**src/rtl/input_debouncer.sv**
```systemverilog
// Two-flop synchronizer followed by a whole-word debouncer: the synchronized word must
// hold steady for DEBOUNCE_CYCLES cycles before it is committed to device_values.
module input_debouncer #(
    parameter int WIDTH           = 32,
    parameter int DEBOUNCE_CYCLES = 4
) (
    input  logic             clk,
    input  logic             reset_n,
    input  logic [WIDTH-1:0] raw_in,
    input  logic             ack,
    output logic [WIDTH-1:0] device_values,
    output logic             changed,
    output logic             stable
);

    localparam logic [7:0] CNT_LAST = 8'(DEBOUNCE_CYCLES - 1);

    logic [WIDTH-1:0] sync1;
    logic [WIDTH-1:0] sync2;
    logic [WIDTH-1:0] cand;
    logic [7:0]       cnt;
    logic             cand_match;
    logic             cnt_done;
    logic             commit;

    assign cand_match = (sync2 == cand);
    assign cnt_done   = (cnt == CNT_LAST);
    assign commit     = cand_match && cnt_done && (cand != device_values);

    always_ff @(posedge clk or negedge reset_n) begin
        if (!reset_n) begin
            sync1 <= '0;
            sync2 <= '0;
        end else begin
            sync1 <= raw_in;
            sync2 <= sync1;
        end
    end

    // Any disagreement with the candidate restarts the count; agreement counts up and saturates.
    always_ff @(posedge clk or negedge reset_n) begin
        if (!reset_n) begin
            cand <= '0;
            cnt  <= '0;
        end else if (!cand_match) begin
            cand <= sync2;
            cnt  <= '0;
        end else if (cnt < CNT_LAST) begin
            cnt <= cnt + 8'd1;
        end
    end

    // A commit setting changed takes priority over a same-edge ack clearing it.
    always_ff @(posedge clk or negedge reset_n) begin
        if (!reset_n) begin
            device_values <= '0;
            changed       <= 1'b0;
        end else if (commit) begin
            device_values <= cand;
            changed       <= 1'b1;
        end else if (ack) begin
            changed <= 1'b0;
        end
    end

    assign stable = (sync2 == device_values) && cnt_done && cand_match;

endmodule

```
**config.mk**
```make
export PLATFORM = ihp-sg13g2
export DESIGN_NAME = input_debouncer
export DESIGN_NICKNAME = d
export VERILOG_FILES = /design/src/rtl/input_debouncer.sv
export SDC_FILE = /design/constraint.sdc
export NUM_CORES = 1
export LEC_CHECK = 0
export ABC_AREA = 1
export BUFFER_PORTS_ARGS = -buffer_cell sg13g2_buf_4
export CORE_MARGIN = 24
export CORE_UTILIZATION = 55
export DETAILED_ROUTE_END_ITERATION = 10
export PLACE_DENSITY = 0.91
export SLEW_MARGIN = 15
export SYNTH_ARGS = -nofsm -noshare
export SYNTH_HDL_FRONTEND = slang
export SYNTH_SLANG_ARGS = --single-unit
```
**constraint.sdc**
```tcl
create_clock -name clk -period 2.5 [get_ports clk]
set_input_delay 0.125 -clock clk [delete_from_list [all_inputs] [get_ports clk]]
set_output_delay 0.125 -clock clk [all_outputs]
set_load 0.01 [all_outputs]
```
# Word level (Yosys, flattened, before mapping)

Index checks and enable logic that the tools add are counted.
Widths: inputs -> output; s select.

Bits in registers: 137
Latch bits: 0
Bits in writable memories: 0
Memory bits (read-only): 0
Output and inout bits: 34
Memories kept: 0

Add/subtract/negate cells: 1
Multiply operators: 0
Divide/modulo/power cells: 0
Magnitude comparators: 1
Eq/ne operators: 5
Shift-type cells: 0
Mux-type cells: 4
Bitwise logic cells: 0
Reductions and logical operators: 5

Operators by type and width:

| kind                | number |
|---|---|
| $eq 32x32->1        | 2 |
| $ne 32x32->1        | 1 |
| $mux 8              | 2 |
| $add 8x1->8 const B | 1 |
| $eq 8x2->1 const B  | 1 |
| $lt 8x2->1 const B  | 1 |
| $logic_and 1x1->1   | 4 |
| $mux 1              | 2 |
| $ne 2x1->1 const B  | 1 |
| $reduce_bool 2->1   | 1 |

# Depth between registers and ports, before layout

Gate-level depths: netlist of the first run.

Depth in word-level cells: 4
Mapped depth: 12

# Worst setup path before layout of the first run

No wires, ideal clock.

Path type: register to output
Start point: register sync2[13]
End point: output port stable
Arrival time: 1.028 ns
Setup slack: 1.347 ns
Stages on the path, launching flop included: 11
Path buffers: 2
Cells stage by stage: dfrbpq_1 -> xnor2_1 -> nand2_1 -> nor2_2 -> nand2_2 -> nor2_2 -> nand2_2 -> nor2b_2 -> buf_8 -> buf_16 -> and3_1

Longest elaborated chain between the ends: 3

RTL lines:

| item                   | RTL line | source |
|---|---|---|
| start, declared        | 19       | `logic [WIDTH-1:0] sync2;` |
| start signal, assigned | 36       | `sync2 <= sync1;` |
| $eq 32x32->1           | 66       | `assign stable = (sync2 == device_values) && cnt_done && cand_match;` |
| $logic_and 1x1->1      | 66       |  |
| $logic_and 1x1->1 *    | 66       |  |
| end, declared          | 13       | `output logic stable` |

Every way passes the cells marked *; elsewhere a longest branch is shown, timed or not.

# Final worst setup path of the first run

Start point: register cnt[6]
End point: output port stable

Longest elaborated chain between the ends: 3

RTL lines:

| item                           | RTL line | source |
|---|---|---|
| start, declared                | 21       | `logic [7:0] cnt;` |
| start signal, assigned         | 49       | `cnt <= cnt + 8'd1;` |
| $eq 8x2->1                     | 27       | `assign cnt_done = (cnt == CNT_LAST);` |
| $logic_and 1x1->1 (2 in a row) | 66       |  |

No other way between the ends.

==> flow_metrics.env, run 1 <==
export IMPL_post_place_cells=573
export IMPL_fanout_violations=1
export IMPL_cts_root_buf="buf_4"
export IMPL_synth_seq_cells=137
export IMPL_synth_area_top_cells="dfrbpq_1 (64%), xnor2_1 (8.1%), nand2_1 (7.3%)"
export IMPL_setup_violations_final=0
export IMPL_tns_ps=0
export IMPL_gp_congestion=0.485
export IMPL_initial_utilization=0.577
export IMPL_hold_depth=2
export IMPL_syn_instance_count=514
export IMPL_synth_area_sq_um=10500
export IMPL_rsz0062_at_grt="false"
export IMPL_worst_r2r_cell_count=8
export IMPL_status="finished with violations"
export IMPL_period_share=0.798
export IMPL_grt_pass1_vias=4132
export IMPL_routed_wl_um=18300
export IMPL_postRouteAntennaNets=0
export IMPL_postSynthNetCount=549
export IMPL_core_area_sq_um=18200
export IMPL_antenna_found_initial=0
export IMPL_slew_headroom=0.868
export IMPL_grtUsageTotal=0.0749
export IMPL_wire_per_inst_um=27.5
export IMPL_endpoint_kind="output pin"
export IMPL_num_io_pins=69
export IMPL_die_w_um=186
export IMPL_dp_slack_ps=843
export IMPL_required_ps=2380
export IMPL_drt_initial_drc_count=302
export IMPL_area_growth_pct=20.3
export IMPL_drc=0
export IMPL_synth_top_flop_cell="dfrbpq_1"
export IMPL_final_cells=665
export IMPL_grt_max_degree=17
export IMPL_cp_max_fo=8
export IMPL_worstSetupPathType="register to output pin"
export IMPL_tap_cells=0
export IMPL_cts_sinks=137
export IMPL_clock_skew_final_ps=15.3
export IMPL_violations="fanout limit"
export IMPL_synth_area_leader_cell="dfrbpq_1"
export IMPL_startpoint_type="register"
export IMPL_synth_top_area_frac=0.639
export IMPL_drv_cap=0
export IMPL_fill_cells=732
export IMPL_finalHoldViolations=0
export IMPL_routed_via_count=3916
export IMPL_cts_path_max_buffers=3
export IMPL_path_cells="nor2_1 > nand4_1 > nor3_1 > nor2b_2 > buf_1 > and3_1 > buf_4"
export IMPL_ys_top_cells_by_count="dfrbpq_1 (137), nand2_1 (105), xnor2_1 (59)"
export IMPL_avgSynthCellArea_sq_um=20.4
export IMPL_p_leak_nw=463
export IMPL_crit_slowest_cell="nor3_1"
export IMPL_n_antenna_cell=0
export IMPL_grt_ovfl_total=0
export IMPL_num_rows=35
export IMPL_dr_pass1_iters=4
export IMPL_yosysSeqAreaShare=0.639
export IMPL_die_area_sq_um=34700
export IMPL_power_density_nw_per_um2=378
export IMPL_grt_first_pass_wirelength_um=29000
export IMPL_timing_final_ws_setup_ps=505
export IMPL_post_synth_top_count_cell="dfrbpq_1"
export IMPL_post_cts_repair_setup_buffers=0
export IMPL_fin_crit_ps=1990
export IMPL_drive_gt1_frac=0.212
export IMPL_vias_per_cell=5.89
export IMPL_synth_cell_type_count=25
export IMPL_path_clk_slew_ps=40
export IMPL_htreeDepth=5
export IMPL_max_freq_mhz=501
export IMPL_layout_nets=693
export IMPL_tritoncts="done"
export IMPL_die_h_um=186
export IMPL_port_buffers=68
export IMPL_crit_path_max_incr_delay_ps=250
export IMPL_hp_class="primary input to register"
export IMPL_worstPathArrival_ps=1870
export IMPL_ys_warn_count=1
export IMPL_worst_pin_slew_ps=331
export IMPL_place_hpwl_um=13000
export IMPL_drv_slew=0
export IMPL_clk_latency_ps=430
export IMPL_peakVddDrop_mv=6.57
export IMPL_cts_buffers_inserted=49
==> report_power, final <==
group	internal [W]	switching, W
clock network	0.000960	0.000611
registers	0.00298	0.0000388
logic	0.000102	0.0000840
==> kinds of logic (layout without fill, tap and decap cells) <==
family                    Yosys count  after routing  share of synthesized area
and+or+nand+nor                   202            202                      0.158
DFF                               137            137                      0.639
xor gates and xnor gates           89             89                      0.123
buffers and inverters              77            228                     0.0717
AOI/OAI and AO/OA                   9              9                    0.00895
==> final timing paths <==
path	endpoint	slack, ps	startpoint
max in group asynchronous	device_values[9]$_DFFE_PN0P_	1440	reset_n
max reg2reg	device_values[23]$_DFFE_PN0P_	780	cnt[6]$_DFFE_PN0P_
min in group asynchronous	sync1[22]$_DFF_PN0_	270	reset_n
max	stable	510	cnt[6]$_DFFE_PN0P_
min reg2reg	sync2[18]$_DFF_PN0_	190	sync1[18]$_DFF_PN0_
min	sync1[7]$_DFF_PN0_	160	raw_in[7]
==> cells in the final DEF, fill, tap and decap left out, types with 4 or more instances in the layout <==
| cell | synthesis | final |
|---|---|---|
| a22oi_1 | 7 | 7 |
| nand3_1 | 33 | 33 |
| nor4_1 | 6 | 6 |
| nand2_2 | 9 | 9 |
| nand2_1 | 105 | 105 |
| inv_1 | 32 | 41 |
| nor2_2 | 11 | 11 |
| buf_8 | 8 | 16 |
| buf_4 | 0 | 101 |
| dlygate4sd3_1 | 0 | 34 |
| nor2_1 | 24 | 24 |
| xor2_1 | 30 | 30 |
| buf_1 | 31 | 33 |
| nor2b_1 | 4 | 4 |
| xnor2_1 | 59 | 59 |
| dfrbpq_1 | 137 | 137 |
==> layer usage <==
metal   routed length [um]  track usage
Metal2                9800        0.196
Metal5                  51            0
Metal4                 874      0.00183
Metal3                7570        0.111
==> sequential cells by signal (all words and copies together) (netlist names) <==
signal / flops
sync2: 32
changed: 1
device_values: 32
cnt: 8
sync1: 32
cand: 32
==> repair_timing <==
| item | 4_1_cts | 5_1_grt |
|---|---|---|
| gates resized for setup | 0 | 0 |
| endpoints found under the hold margin | 36 | 0 |
| hold buffers | 34 | 0 |
==> worst max-delay path, delay by kind of cell (launching register included) <==
family,cells,cell delay (ps)
AND/OR/NAND/NOR,5,970
flip-flops,1,180
buffers and inverters,2,310
==> layout make-up <==
type	instances	area, sq um	share of cell area
timing repair buffer	136	1790	0.142
inverter	34	189	0.0149
sequential	137	6710	0.531
clock inverter	9	49.0	0.00388
clock buffer	49	856	0.0677
multi-input combinational	300	3040	0.241
==> through the flow <==
stage	instance area, sq um	utilization	power [W]	hold slack (ps)
floorplan	10500	-	0.00312	157
global placement	11200	0.613	0.00319	184
detailed placement	11200	0.613	0.00320	184
CTS	12600	0.694	0.00479	142
global route	12600	0.694	0.00493	116
finish	12600	0.694	0.00478	165
Power figures use the tool's default switching activity.
==> run 2, diff against run 1 <==
Clock period 2.5 ns to 2.1 ns, I/O delays scaled along.
==> flow_metrics.env, run 2 (synthesis results as in run 1) <==
export IMPL_rsz0062_at_grt="false"
export IMPL_path_cells="xnor2_1 > nand2_1 > nor2_2 > nand2_2 > nor2_2 > nand2_2 > nor2b_2 > buf_2 > and3_1 > buf_4"
export IMPL_die_area_sq_um=34700
export IMPL_cts_resized=0
export IMPL_cts_sinks=137
export IMPL_setup_violations_final=0
export IMPL_grt_ovfl_total=0
export IMPL_drive_gt1_frac=0.213
export IMPL_critPathLaunch="cand[31]$_DFFE_PN0N_"
export IMPL_hp_class="primary input to register"
export IMPL_worst_path_stages=10
export IMPL_tritoncts="done"
export IMPL_drv_cap=0
export IMPL_endpoint_kind="output pin"
export IMPL_routed_wl_um=19100
export IMPL_routed_via_count=3981
export IMPL_num_io_pins=69
export IMPL_wire_per_inst_um=28.6
export IMPL_crit_family="simple AND/OR/NAND/NOR gates"
export IMPL_grt_first_pass_wirelength_um=29600
export IMPL_die_h_um=186
export IMPL_grt_max_degree=17
export IMPL_required_ps=2000
export IMPL_initial_utilization=0.577
export IMPL_grt_pass1_vias=4187
export IMPL_power_density_nw_per_um2=452
export IMPL_drc=0
export IMPL_path_clk_slew_ps=40
export IMPL_cp_max_fo=8
export IMPL_p_leak_nw=460
export IMPL_power_w=0.00571
export IMPL_status="finished with violations"
export IMPL_grtUsageTotal=0.0771
export IMPL_htreeDepth=5
export IMPL_cts_root_buf="buf_4"
export IMPL_finalHoldViolations=0
export IMPL_core_area_sq_um=18200
export IMPL_final_common_cell="dfrbpq_1"
export IMPL_max_freq_mhz=534
export IMPL_antenna_found_initial=0
export IMPL_vias_per_cell=5.98
export IMPL_fin_crit_ps=1870
export IMPL_worst_pin_slew_ps=318
export IMPL_internal_power_w=0.00482
export IMPL_drt_initial_drc_count=271
export IMPL_path_buf_inv=2
export IMPL_clock_skew_final_ps=14.3
export IMPL_r2r_start="cand[31]$_DFFE_PN0N_"
export IMPL_tns_ps=0
export IMPL_postRouteAntennaNets=0
export IMPL_num_rows=35
export IMPL_cts_buffers_inserted=49
export IMPL_fanout_violations=1
export IMPL_cp_endpoint="stable"
export IMPL_die_w_um=186
export IMPL_area_growth_pct=20.4
export IMPL_tap_cells=0
export IMPL_crit_path_max_incr_delay_ps=250
export IMPL_violations="fanout limit"
export IMPL_place_hpwl_um=13400
export IMPL_gp_congestion=0.495
export IMPL_rr_endpoint="device_values[18]$_DFFE_PN0P_"
export IMPL_worstPathArrival_ps=1770
export IMPL_startpoint_type="register"
export IMPL_pwr_share_clk=0.330
export IMPL_layout_nets=694
export IMPL_peakVddDrop_mv=3.29
export IMPL_p_sw_w=0.000896
export IMPL_crit_slowest_cell="dfrbpq_1"
export IMPL_hold_depth=2
export IMPL_clk_latency_ps=430
export IMPL_period_share=0.892
export IMPL_regToRegSetupSlack_ps=340
export IMPL_port_buffers=68
export IMPL_drv_slew=0
export IMPL_share_comb_of_total_power=0.039
export IMPL_p_seq_frac=0.630
export IMPL_worst_r2r_cell_count=12
export IMPL_layout_common_cells="dfrbpq_1 (137), nand2_1 (105), buf_4 (101), xnor2_1 (59), inv_1 (41)"
export IMPL_dr_pass1_iters=4
export IMPL_n_antenna_cell=0
export IMPL_slew_headroom=0.873
export IMPL_post_cts_repair_setup_buffers=0
export IMPL_switching_share=0.157
export IMPL_cts_path_max_buffers=3
export IMPL_worstSetupPathType="register to output pin"
==> run 2: cell types whose count changed in the layout (fill, tap and decap cells not counted) <==
cell   before  now
buf_2       1    2
==> run 2: layout make-up <==
class                           instances  area [sq um]
Clock inverter                          9          49.0
Timing Repair Buffer                  137          1800
Multi-Input combinational cell        300          3040
Inverter                               34           189
Sequential cell                       137          6710
Clock buffer                           49           856
Fill cell                             739          5580
==> run 2: power groups by stage <==
| stage | Combinational, W | Clock (W) | Sequential [W] |
|---|---|---|---|
| after global routing | 0.000245 | 0.00203 | 0.00360 |
| after global placement | 0.000175 | 0 | 0.00363 |
| after detailed placement | 0.000180 | 0 | 0.00363 |
| after floorplan | 0.0000958 | 0 | 0.00362 |
| final | 0.000225 | 0.00189 | 0.00360 |
| after CTS | 0.000223 | 0.00189 | 0.00360 |
==> run 2: worst min-delay path by stage <==
stage | from | end
floorplan | raw_in[0] | sync1[0]$_DFF_PN0_
CTS | raw_in[28] | sync1[28]$_DFF_PN0_
global placement | sync1[0]$_DFF_PN0_ | sync2[0]$_DFF_PN0_
detailed placement | sync1[10]$_DFF_PN0_ | sync2[10]$_DFF_PN0_
finish | raw_in[19] | sync1[19]$_DFF_PN0_
global route | raw_in[21] | sync1[21]$_DFF_PN0_
==> run 2: repair_timing <==
action                     4_1_cts  5_1_grt
hold buffers                    34        0
setup endpoints to repair        0        0
hold endpoints to repair        34        0
==> run 2: routing by layer <==
layer	up-vias	wire length, um	global-route usage	part of all wire
Metal3	150	7560	0.108	0.40
Metal2	1827	10300	0.206	0.54
Metal1	2001	-	-	-
Metal5	-	23	0	0.0012
Metal4	3	1160	0.00679	0.061
==> run 2: metrics by stage <==
| stage | hold WS [ps] | utilization | cells | area, sq um | worst slack, ps |
|---|---|---|---|---|---|
| final | 143 | 0.694 | 666 | 12700 | 227 |
| after global placement | 184 | 0.614 | 574 | 11200 | 540 |
| after detailed placement | 184 | 0.614 | 574 | 11200 | 459 |
| after floorplan | 137 | - | 514 | 10500 | 956 |
| after global routing | 110 | 0.694 | 666 | 12700 | 87.0 |
| after CTS | 129 | 0.694 | 666 | 12700 | 249 |
==> run 3, diff against run 2 <==
Settings changed: REMOVE_ABC_BUFFERS from default to 1.
==> flow_metrics.env, run 3 (synthesis results as in run 1) <==
export IMPL_status="finished with violations"
export IMPL_violations="fanout limit"
export IMPL_grt_ovfl_total=0
export IMPL_peakVddDrop_mv=6.60
export IMPL_power_w=0.00568
export IMPL_fill_cells=745
export IMPL_layout_common_cells="dfrbpq_1 (137), nand2_1 (105), buf_4 (101), xnor2_1 (59), inv_1 (41)"
export IMPL_wl_metal3_um=7650
export IMPL_grt_max_degree=17
export IMPL_die_h_um=186
export IMPL_place_hpwl_um=13200
export IMPL_layout_nets=698
export IMPL_num_rows=35
export IMPL_die_w_um=186
export IMPL_cts_path_max_buffers=3
export IMPL_tns_ps=0
export IMPL_fin_crit_ps=1760
export IMPL_num_io_pins=69
export IMPL_drive_gt1_frac=0.212
export IMPL_route_metal4_wl_um=1070
export IMPL_path_clk_slew_ps=40
export IMPL_hp_class="primary input to register"
export IMPL_post_cts_repair_setup_buffers=0
export IMPL_tap_cells=0
export IMPL_max_freq_mhz=568
export IMPL_crit_path_frequent_cell="nand2_1"
export IMPL_power_density_nw_per_um2=448
export IMPL_dr_pass1_iters=5
export IMPL_antenna_found_initial=0
export IMPL_drc=0
export IMPL_clock_skew_final_ps=11.0
export IMPL_die_area_sq_um=34700
export IMPL_worstPathArrival_ps=2050
export IMPL_startpoint_type="register"
export IMPL_wire_per_inst_um=28.2
export IMPL_cts_root_buf="buf_4"
export IMPL_rsz0062_at_grt="false"
export IMPL_worst_pin_slew_ps=252
export IMPL_slew_headroom=0.899
export IMPL_gp_congestion=0.484
export IMPL_n_antenna_cell=0
export IMPL_path_buf_inv=2
export IMPL_initial_utilization=0.577
export IMPL_htreeDepth=5
export IMPL_drv_cap=0
export IMPL_tritoncts="done"
export IMPL_crit_family="simple AND/OR/NAND/NOR gates"
export IMPL_routed_wl_um=18900
export IMPL_p_leak_nw=457
export IMPL_path_cells="xnor2_1 > nand2_1 > nor2_1 > nand2_1 > nor2_1 > nand2_2 > nand3_1 > buf_1 > buf_1 > nand2_1 > nand2_1"
export IMPL_multi_input_area_sq_um=3040
export IMPL_worstSetupPathType="register to register"
export IMPL_required_ps=2400
export IMPL_period_share=0.838
export IMPL_drv_slew=0
export IMPL_endpoint_kind="register"
export IMPL_grt_first_pass_wirelength_um=29500
export IMPL_clk_latency_ps=430
export IMPL_finalHoldViolations=0
export IMPL_fanout_violations=1
export IMPL_postRouteAntennaNets=0
export IMPL_routed_via_count=3997
export IMPL_port_buffers=68
export IMPL_drt_initial_drc_count=343
export IMPL_core_area_sq_um=18200
export IMPL_grt_pass1_vias=4161
export IMPL_wl_metal2_um=10200
export IMPL_vias_per_cell=5.97
export IMPL_cts_sinks=137
export IMPL_crit_path_max_incr_delay_ps=270
export IMPL_register_area_sq_um=6710
export IMPL_cp_max_fo=8
export IMPL_r2r_start="device_values[15]$_DFFE_PN0P_"
export IMPL_area_growth_pct=20.6
export IMPL_final_common_cell="dfrbpq_1"
export IMPL_cts_buffers_inserted=49
export IMPL_grtUsageTotal=0.0761
export IMPL_min_from="raw_in[3]"
export IMPL_cts_resized=0
export IMPL_critPathLaunch="device_values[15]$_DFFE_PN0P_"
export IMPL_setup_violations_final=0
export IMPL_crit_slowest_cell="dfrbpq_1"
[run 3: cell count changes in the layout (fill, tap and decap cells not counted), sizes merged]
cell	delta
buf	+4
[run 3: metrics by stage]
step	util	instance area, sq um	setup slack [ps]	cells	hold slack [ps]
floorplan	-	9940	490	471	137
global placement	0.616	11200	564	578	184
detailed placement	0.616	11200	519	578	184
CTS	0.696	12700	386	670	123
global route	0.696	12700	229	670	99.8
finish	0.696	12700	341	670	138
[run 3: area by class of cell]
cell class,instances,share of cell area
clock buffer,49,0.0675
inverter,34,0.0149
multi-input combinational,300,0.240
timing repair buffer,141,0.144
sequential,137,0.529
clock inverter,9,0.00386
[run 3: per-layer routing]
| layer | up-vias | track usage | share of wire |
|---|---|---|---|
| Metal5 | - | 0 | 0.00069 |
| Metal4 | 4 | 0.00536 | 0.057 |
| Metal3 | 163 | 0.111 | 0.41 |
| Metal2 | 1836 | 0.199 | 0.54 |
| Metal1 | 1994 | - | - |
[run 3: final timing paths]
path | end | slack, ps | cells after the start
worst max-delay path | device_values[22]$_DFFE_PN0P_ | 340 | 11
worst min-delay path | sync1[3]$_DFF_PN0_ | 140 | 2
worst max register to register | device_values[22]$_DFFE_PN0P_ | 340 | 11
worst min register to register | sync2[18]$_DFF_PN0_ | 190 | 0
max in group asynchronous | cnt[3]$_DFFE_PN0P_ | 1050 | 5
min in group asynchronous | cand[22]$_DFFE_PN0N_ | 260 | 2
[run 3: repair_timing]
action	in CTS	in global routing
hold buffers	34	0
endpoints found under the hold margin	36	0
setup endpoints to repair	0	0
[run 3: where the power goes]
part	switching, W	total [W]	internal (W)
sequential	0.0000481	0.00360	0.00355
clock	0.000716	0.00186	0.00114
combinational	0.000102	0.000224	0.000122
total	0.000867	0.00568	0.00482
